===== src/rtl/merge_sequencer.sv =====
// Sequences merge16 batches into an in-order first-word-fall-through result FIFO; MERGE_SEQ_DROP_EMPTY_EN skips empty batches.
// Latency: accept to out_valid is MRG_LATENCY+1 cycles. Backpressure: in_ready reserves a FIFO slot per batch; unaccepted batches are dropped and counted.
module merge_sequencer #(
  parameter int MXADRBITS   = 11,
  parameter int MXCNTBITS   = 3,
  parameter int MRG_LATENCY = 1,
  parameter int FIFO_DEPTH  = 4
) (
  input  logic                   clock4x,
  input  logic                   reset,
  input  logic                   in_valid,
  output logic                   in_ready,
  input  logic [15:0]            in_vpfs,
  output logic [15:0]            mrg_vpfs,
  input  logic [8*MXADRBITS-1:0] mrg_adr,
  input  logic [8*MXCNTBITS-1:0] mrg_cnt,
  output logic                   out_valid,
  input  logic                   out_ready,
  output logic [8*MXADRBITS-1:0] out_adr,
  output logic [8*MXCNTBITS-1:0] out_cnt,
  output logic [3:0]             out_ncl,
  output logic                   out_trunc,
  output logic [15:0]            drop_cnt,
  output logic                   busy
);

  localparam int AW = (FIFO_DEPTH > 1) ? $clog2(FIFO_DEPTH) : 1;
  localparam int CW = AW + 1;

  logic [MRG_LATENCY-1:0] tag_vld_q;
  logic [4:0]             tag_pc_q [MRG_LATENCY];
  logic [CW-1:0]          fifo_count_q, fifo_count_d;
  logic [CW-1:0]          inflight_q, inflight_d;
  logic [AW-1:0]          wr_ptr_q, wr_ptr_d, rd_ptr_q, rd_ptr_d;
  logic [15:0]            drop_cnt_q, drop_cnt_d;

  logic [8*MXADRBITS-1:0] mem_adr_q   [FIFO_DEPTH];
  logic [8*MXCNTBITS-1:0] mem_cnt_q   [FIFO_DEPTH];
  logic [3:0]             mem_ncl_q   [FIFO_DEPTH];
  logic                   mem_trunc_q [FIFO_DEPTH];

  logic       accept, drop, push, pop, tag_exit;
  logic [4:0] exit_pc;
  logic [3:0] exit_ncl;
  logic [CW:0] occupancy;

  function automatic logic [4:0] popcnt16(input logic [15:0] v);
    logic [4:0] c;
    c = 5'd0;
    for (int i = 0; i < 16; i++) c = c + {4'd0, v[i]};
    return c;
  endfunction

  // Every accepted batch holds a slot from accept until pop, so the FIFO can never overflow.
  assign occupancy = {1'b0, fifo_count_q} + {1'b0, inflight_q};
  assign in_ready  = occupancy < (CW+1)'(FIFO_DEPTH);
  assign accept    = in_valid & in_ready & ~reset;
  assign drop      = in_valid & ~in_ready & ~reset;
  assign mrg_vpfs  = accept ? in_vpfs : 16'h0000;

  assign tag_exit = tag_vld_q[MRG_LATENCY-1];
  assign exit_pc  = tag_pc_q[MRG_LATENCY-1];
  assign exit_ncl = (exit_pc > 5'd8) ? 4'd8 : exit_pc[3:0];
`ifdef MERGE_SEQ_DROP_EMPTY_EN
  assign push = tag_exit & (exit_pc != 5'd0);
`else
  assign push = tag_exit;
`endif
  assign out_valid = fifo_count_q != '0;
  assign pop       = out_valid & out_ready;

  always_comb begin
    fifo_count_d = fifo_count_q + CW'(push) - CW'(pop);
    inflight_d   = inflight_q + CW'(accept) - CW'(tag_exit);
    wr_ptr_d     = wr_ptr_q + AW'(push);
    rd_ptr_d     = rd_ptr_q + AW'(pop);
    drop_cnt_d   = drop_cnt_q;
    if (drop && drop_cnt_q != 16'hFFFF) drop_cnt_d = drop_cnt_q + 16'd1;
  end

  always_ff @(posedge clock4x) begin
    if (reset) begin
      fifo_count_q <= '0;
      inflight_q   <= '0;
      wr_ptr_q     <= '0;
      rd_ptr_q     <= '0;
      drop_cnt_q   <= '0;
      tag_vld_q    <= '0;
      for (int i = 0; i < MRG_LATENCY; i++) tag_pc_q[i] <= '0;
    end else begin
      fifo_count_q <= fifo_count_d;
      inflight_q   <= inflight_d;
      wr_ptr_q     <= wr_ptr_d;
      rd_ptr_q     <= rd_ptr_d;
      drop_cnt_q   <= drop_cnt_d;
      tag_vld_q[0] <= accept;
      tag_pc_q[0]  <= popcnt16(in_vpfs);
      for (int i = 1; i < MRG_LATENCY; i++) begin
        tag_vld_q[i] <= tag_vld_q[i-1];
        tag_pc_q[i]  <= tag_pc_q[i-1];
      end
    end
  end

  // Storage is not reset; the output mux hides stale contents whenever the FIFO is empty.
  always_ff @(posedge clock4x) begin
    if (push) begin
      mem_adr_q[wr_ptr_q]   <= mrg_adr;
      mem_cnt_q[wr_ptr_q]   <= mrg_cnt;
      mem_ncl_q[wr_ptr_q]   <= exit_ncl;
      mem_trunc_q[wr_ptr_q] <= exit_pc > 5'd8;
    end
  end

  assign out_adr   = out_valid ? mem_adr_q[rd_ptr_q]   : '1;
  assign out_cnt   = out_valid ? mem_cnt_q[rd_ptr_q]   : '1;
  assign out_ncl   = out_valid ? mem_ncl_q[rd_ptr_q]   : 4'd0;
  assign out_trunc = out_valid ? mem_trunc_q[rd_ptr_q] : 1'b0;
  assign drop_cnt  = drop_cnt_q;
  assign busy      = (fifo_count_q != '0) || (inflight_q != '0);

endmodule


===== config.mk =====
export PLATFORM = ihp-sg13g2
export DESIGN_NAME = merge_sequencer
export DESIGN_NICKNAME = d
export VERILOG_FILES = /design/src/rtl/merge_sequencer.sv
export SDC_FILE = /design/constraint.sdc
export NUM_CORES = 1
export LEC_CHECK = 0
export BUFFER_PORTS_ARGS = -buffer_cell sg13g2_buf_2
export CAP_MARGIN = 20
export CORE_MARGIN = 35
export CORE_UTILIZATION = 55
export CTS_BUF_LIST = sg13g2_buf_8
export CTS_CLUSTER_SIZE = 7
export DETAILED_ROUTE_END_ITERATION = 7
export PLACE_DENSITY = 0.78
export SKIP_LAST_GASP = 1
export SYNTH_ARGS = -nofsm -noshare
export SYNTH_HDL_FRONTEND = slang
export SYNTH_SLANG_ARGS = --single-unit

===== constraint.sdc =====
create_clock -name clock4x -period 3.1 [get_ports clock4x]
set_clock_uncertainty 0.1 [all_clocks]
set_input_delay 0.31 -clock clock4x [delete_from_list [all_inputs] [get_ports clock4x]]
set_output_delay 0.31 -clock clock4x [all_outputs]
set_load 0.01 [all_outputs]

==> impl_metrics.csv, run 1 <==
group,metric,value,unit
floorplanning,taps,0,
floorplanning,ios,284,
critical_path,crit_fanout,8,
synth,yosysTopAreaCell,"dfrbpq_1",
clocking,cts_root_buffer,"buf_8",
clocking,cts_tree,"built",
power_and_ir_drop,p_per_area,357.7,nW/um2
synth,ys_seq_area_frac,0.5760,
sta,min_period_over_period,0.7538,
placed_design,dp_cells,2456,
drt,wl_metal4,698,um
clocking,numCtsBuffers,89,
drt,wl_per_cell,31.28,um
clocking,htreeDepth,4,
floorplanning,die_area,121100,um2
sta,tightest_slew,0.5374,ns
grt,grt_max_degree,17,
critical_path,cp-start-kind,"flip-flop",
synth,synthesis.area,42530,um2
synth,ys_ff_latch,500,
critical_path,crit_path_end_kind,"output pin",
critical_path,critPathKind,"reg -> out",
synth,synth_most_common_cell,"dfrbpq_1",
status,status,"finished with violations",
drt,detail-route-antenna-nets,0,
critical_path,required,2.69,ns
hold_path,min_to,"drop_cnt[15]",
drt,drt-metal2-wl,43840,um
grt,grt_antenna_before_repair,0,
synth,synth.yosys.warnings,1,
layout,final_nets,2679,
sta,maxSlewHeadroom,0.7857,
drt,wl_metal3,35350,um
flow_run,maxCapViolCount,0,
clocking,numClockSinks,500,
layout,final_cells,2554,
hold_path,min_from,"reset",
drt,routed-via-count,14550,
synth,syn_inst,1653,
sta,rsz0062_at_grt,"false",
synth,avgSynthCellArea,25.73,um2
critical_path,ff2ff_path_depth,6,
placed_design,hpwl,62770,um
sta,layout_min_cycle_time,2.337,ns
critical_path,cp.arrival,1.93,ns
layout,drive_above_1_share,0.1597,
floorplanning,fp-row-count,72,
sta,fmax,428.0,MHz
synth,synth_area_leaders,"dfrbpq_1, mux2_1, mux4_1",
sta,drv_fanout,1,
clocking,postCtsHoldBufs,0,
hold_path,hold_class,"in -> reg",
synth,synth_top_area_share,0.5760,
clocking,clock_latency,0.35,ns
layout,multi_input_area,16720,um2
power_and_ir_drop,p_leak,1889,nW
placed_design,io_buffers,283,
synth,ys_types,37,
sta,finalMaxSlewViolations,0,
drt,first_pass_iters,6,
sta,worst_hold_slack,0.05955,ns
grt,grt_overflow,0,
synth,synth_ff_type,"dfrbpq_1",
clocking,cts.repair.resized,0,
sta,finalSetupViolations,0,
drt,vias_per_cell,5.698,
status,violations,"fanout limit",
floorplanning,start_util,0.5622,
clocking,path_clk_slew,0.03,ns
power_and_ir_drop,ir_worst_vdd,0.004546,V
power_and_ir_drop,power.total,18.26,mW
drt,drt_iter0_drc,620,
clocking,clockBufferDepth,3,
grt,grt_pass1_wl,119300,um
hold_path,whs_path_depth,2,
grt,grt_pass1_vias,16030,
drt,drt-total-wl,79900,um
sta,hold_violations,0,
grt,track_usage,0.08322,
floorplanning,core-area,75640,um2
critical_path,timing.rr.end,"mem_adr_q[0][8]",
layout,fillerInstances,3311,
layout,n_antenna_cell,0,
sta,setup_tns,0,ns
layout,syn_to_final_growth,20.06,%
placed_design,globalplace.congestion,0.5431,
synth,synth_common_cells,"dfrbpq_1, mux2_1, buf_1",
critical_path,ff2ff_setup_slack,1.22,ns
floorplanning,die_x,348.1,um
floorplanning,die_h,348.1,um
drt,drcViolationCount,0,
clocking,cts_setup_buffers,0,
critical_path,worstReg2RegStart,"wr_ptr_q[0]",
layout,seq_area,24490,um2
[how the worst max path moves through the flow]
| stage | startpoint | to |
|---|---|---|
| after CTS | rd_ptr_q[1] | out_adr[55] |
| after global routing | rd_ptr_q[1] | out_adr[44] |
| after floorplan | in_vpfs[10] | tag_pc_q[0][3] |
| after detailed placement | in_vpfs[9] | tag_pc_q[0][2] |
| after global placement | in_vpfs[7] | tag_pc_q[0][2] |
| final | rd_ptr_q[1] | out_adr[55] |
[cell type report]
class,instances,area share
clock buffer,97,0.04481
inverter,16,0.001706
multi-input combinational,990,0.3274
tie,500,0.07107
timing repair buffer,450,0.07505
clock inverter,1,0.0002132
sequential,500,0.4797
[cell usage in the layout, fill, tap and decap left out, types with 40 or more instances in the layout]
cell      count
tiehi       500
buf_1       149
mux2_1      450
dfrbpq_1    500
mux4_1      117
o21ai_1      40
buf_8        98
buf_2       299
nor2_1       41
or2_1       117
nand2_1      51
[cells by family after synthesis]
kind of cell,after synthesis,share of synthesized area
XOR/XNOR,43,0.01468
buffers and inverters,162,0.03076
multiplexers,567,0.2968
other,1,0.0001707
AO/OA/AOI/OAI,66,0.01527
flip-flops,500,0.5760
AND/OR/NAND/NOR,314,0.06630
[critical path, stage by stage, from the launching register on]
cell	delay, ns
dfrbpq_1	0.29
buf_2	0.16
buf_2	0.21
buf_1	0.38
mux4_1	0.34
or2_1	0.11
buf_2	0.08
[through the flow]
step	instance area (um2)	worst slack (ns)	utilization
after floorplan	46150	1.109	-
after global placement	48760	0.8270	0.6446
after detailed placement	48760	0.7992	0.6446
after CTS	51060	0.7004	0.6750
after global routing	51060	0.5995	0.6750
final	51060	0.7633	0.6750
[per-layer routing]
metal,track usage,up-vias,part of all wire
Metal2,0.2029,6680,0.55
Metal4,0.001198,2,0.0087
Metal1,-,7742,-
Metal3,0.1351,129,0.44
Metal5,0,-,0.000088
[where the power goes]
group	switching, mW	internal, mW
Clock	1.66	2.30
Combinational	1.21	1.72
Sequential	0.561	10.8
Total	3.43	14.8
[state kept, by name, summed over array words and instances (netlist names)]
| register | cells |
|---|---|
| mem_ncl_q | 16 |
| inflight_q | 3 |
| drop_cnt | 16 |
| mem_cnt_q | 96 |
| tag_pc_q | 5 |
| push | 1 |
| rd_ptr_q | 2 |
| fifo_count_q | 3 |
| mem_trunc_q | 4 |
| mem_adr_q | 352 |
| wr_ptr_q | 2 |
Power figures use the tool's default switching activity.
==> run 2, diff against run 1 <==
- CORE_UTILIZATION: 55 -> 54
- PLACE_DENSITY: 0.78 -> 0.8
- clock period: 3.1 -> 2.1 ns (I/O delays scaled with it)
==> impl_metrics.csv, run 2 (synthesis results as in run 1) <==
group,metric,value,unit
critical_path,crit_family,"buffers and inverters",
power_and_ir_drop,power.total,27.15,mW
placed_design,placed_area,48950,um2
placed_design,dp_slack,-0.1054,ns
drt,drt-total-wl,82250,um
critical_path,crit_path_end_kind,"output pin",
placed_design,globalplace.congestion,0.5624,
layout,drive_above_1_share,0.1622,
sta,setup_ws,0.1796,ns
clocking,postCtsHoldBufs,113,
clocking,cts_root_buffer,"buf_8",
critical_path,crit_fanout,8,
sta,hold_violations,0,
grt,grt_pass1_wl,123800,um
sta,rsz0062_at_grt,"false",
flow_run,maxCapViolCount,0,
layout,largest_reg_flops,352,
hold_path,whs_path_depth,3,
critical_path,timing.rr.end,"drop_cnt[8]",
drt,vias_per_cell,5.685,
floorplanning,die_x,350.6,um
hold_path,min_from,"out_ready",
hold_path,min_to,"fifo_count_q[1]",
critical_path,cp.buffers_inverters,4,
layout,final_nets,2800,
grt,grt_pass1_vias,16850,
clocking,numClockSinks,500,
floorplanning,start_util,0.5498,
grt,track_usage,0.08557,
critical_path,cp_common_cell,"buf_2",
clocking,cts_setup_buffers,0,
layout,reg_top3,"mem_adr_q (352), mem_cnt_q (96)",
floorplanning,ios,284,
drt,wl_per_cell,30.75,um
sta,drv_fanout,1,
floorplanning,taps,0,
clocking,cts_tree,"built",
sta,min_period_over_period,0.9145,
placed_design,hpwl,63930,um
critical_path,critPathKind,"reg -> out",
clocking,numCtsBuffers,89,
status,violations,"fanout limit",
power_and_ir_drop,p_per_area,511.4,nW/um2
floorplanning,die_h,350.6,um
floorplanning,fp-row-count,73,
critical_path,cp-start-kind,"flip-flop",
clocking,clock_latency,0.35,ns
sta,finalSetupViolations,0,
sta,layout_min_cycle_time,1.920,ns
clocking,path_clk_slew,0.03,ns
drt,first_pass_iters,5,
critical_path,cp.arrival,1.61,ns
sta,maxSlewHeadroom,0.8230,
critical_path,critPathMaxStageDelay,0.32,ns
sta,tightest_slew,0.4438,ns
layout,n_antenna_cell,0,
critical_path,slowest_stage,"dfrbpq_1",
placed_design,io_buffers,283,
status,status,"finished with violations",
drt,detail-route-antenna-nets,0,
layout,fin_area,53100,um2
grt,grt_max_degree,17,
power_and_ir_drop,ir_worst_vdd,0.01062,V
critical_path,path_cells,"buf_4, buf_2, buf_2, mux4_1, or2_1, buf_2",
floorplanning,core-area,77350,um2
clocking,htreeDepth,4,
sta,worst_hold_slack,0.05517,ns
layout,syn_to_final_growth,24.86,%
hold_path,hold_class,"in -> reg",
power_and_ir_drop,p_leak,1931,nW
sta,finalMaxSlewViolations,0,
critical_path,required,1.79,ns
layout,mostFrequentLayoutCells,"dfrbpq_1, tiehi, mux2_1",
sta,setup_tns,0,ns
clocking,clockBufferDepth,3,
critical_path,ff2ff_path_depth,9,
critical_path,cp.depth,6,
grt,grt_antenna_before_repair,0,
drt,drcViolationCount,0,
drt,drt_iter0_drc,589,
critical_path,ff2ff_setup_slack,0.47,ns
sta,fmax,520.7,MHz
grt,grt_overflow,0,
layout,top_register,"mem_adr_q",
clocking,cts.repair.resized,0,
floorplanning,die_area,122900,um2
critical_path,worstReg2RegStart,"inflight_q[1]",
drt,routed-via-count,15210,
run 2: stage by stage:
stage | std cells | util
2_1_floorplan | 2152 | -
3_3_place_gp | 2464 | 0.6329
3_5_place_dp | 2464 | 0.6329
4_1_cts | 2675 | 0.6865
5_1_grt | 2675 | 0.6865
6_report | 2675 | 0.6865
run 2: worst register-to-register path, stage delays in order, from the launching register on:
cell and delay, ns:
dfrbpq_1 0.24, a22oi_1 0.10, o21ai_1 0.18, nand2_1 0.12, inv_1 0.05, o21ai_1 0.15, nor2_1 0.20, nand4_1 0.18
xor2_1 0.13, nor2_1 0.06
run 2: report_power, final:
group	internal (mW)	total, mW	switching, mW
registers	16.0	16.8	0.842
logic	2.66	4.51	1.85
clock network	3.39	5.83	2.43
run 2: cell type report:
class	count	area (um2)
Timing Repair Buffer	571	5873
Inverter	16	87.09
Tie cell	500	3629
Clock inverter	1	10.89
Sequential cell	500	24490
Multi-Input combinational cell	990	16720
Clock buffer	97	2288
Fill cell	3246	24250
run 2: metal layers:
metal,global-route usage,vias to the layer above,wire (um)
Metal1,-,7994,-
Metal2,0.2100,7050,44900
Metal3,0.1386,164,36360
Metal4,0.0004453,0,982
Metal5,0,-,0
run 2: worst max path at each step:
stage,slack [ns],startpoint,to
after floorplan,0.21,in_vpfs[10],tag_pc_q[0][3]
after global placement,0.02,in_vpfs[3],tag_pc_q[0][2]
after detailed placement,-0.11,in_vpfs[0],tag_pc_q[0][2]
after CTS,0.09,rd_ptr_q[0],out_adr[37]
after global routing,0.0006,rd_ptr_q[0],out_adr[32]
final,0.18,rd_ptr_q[0],out_adr[32]
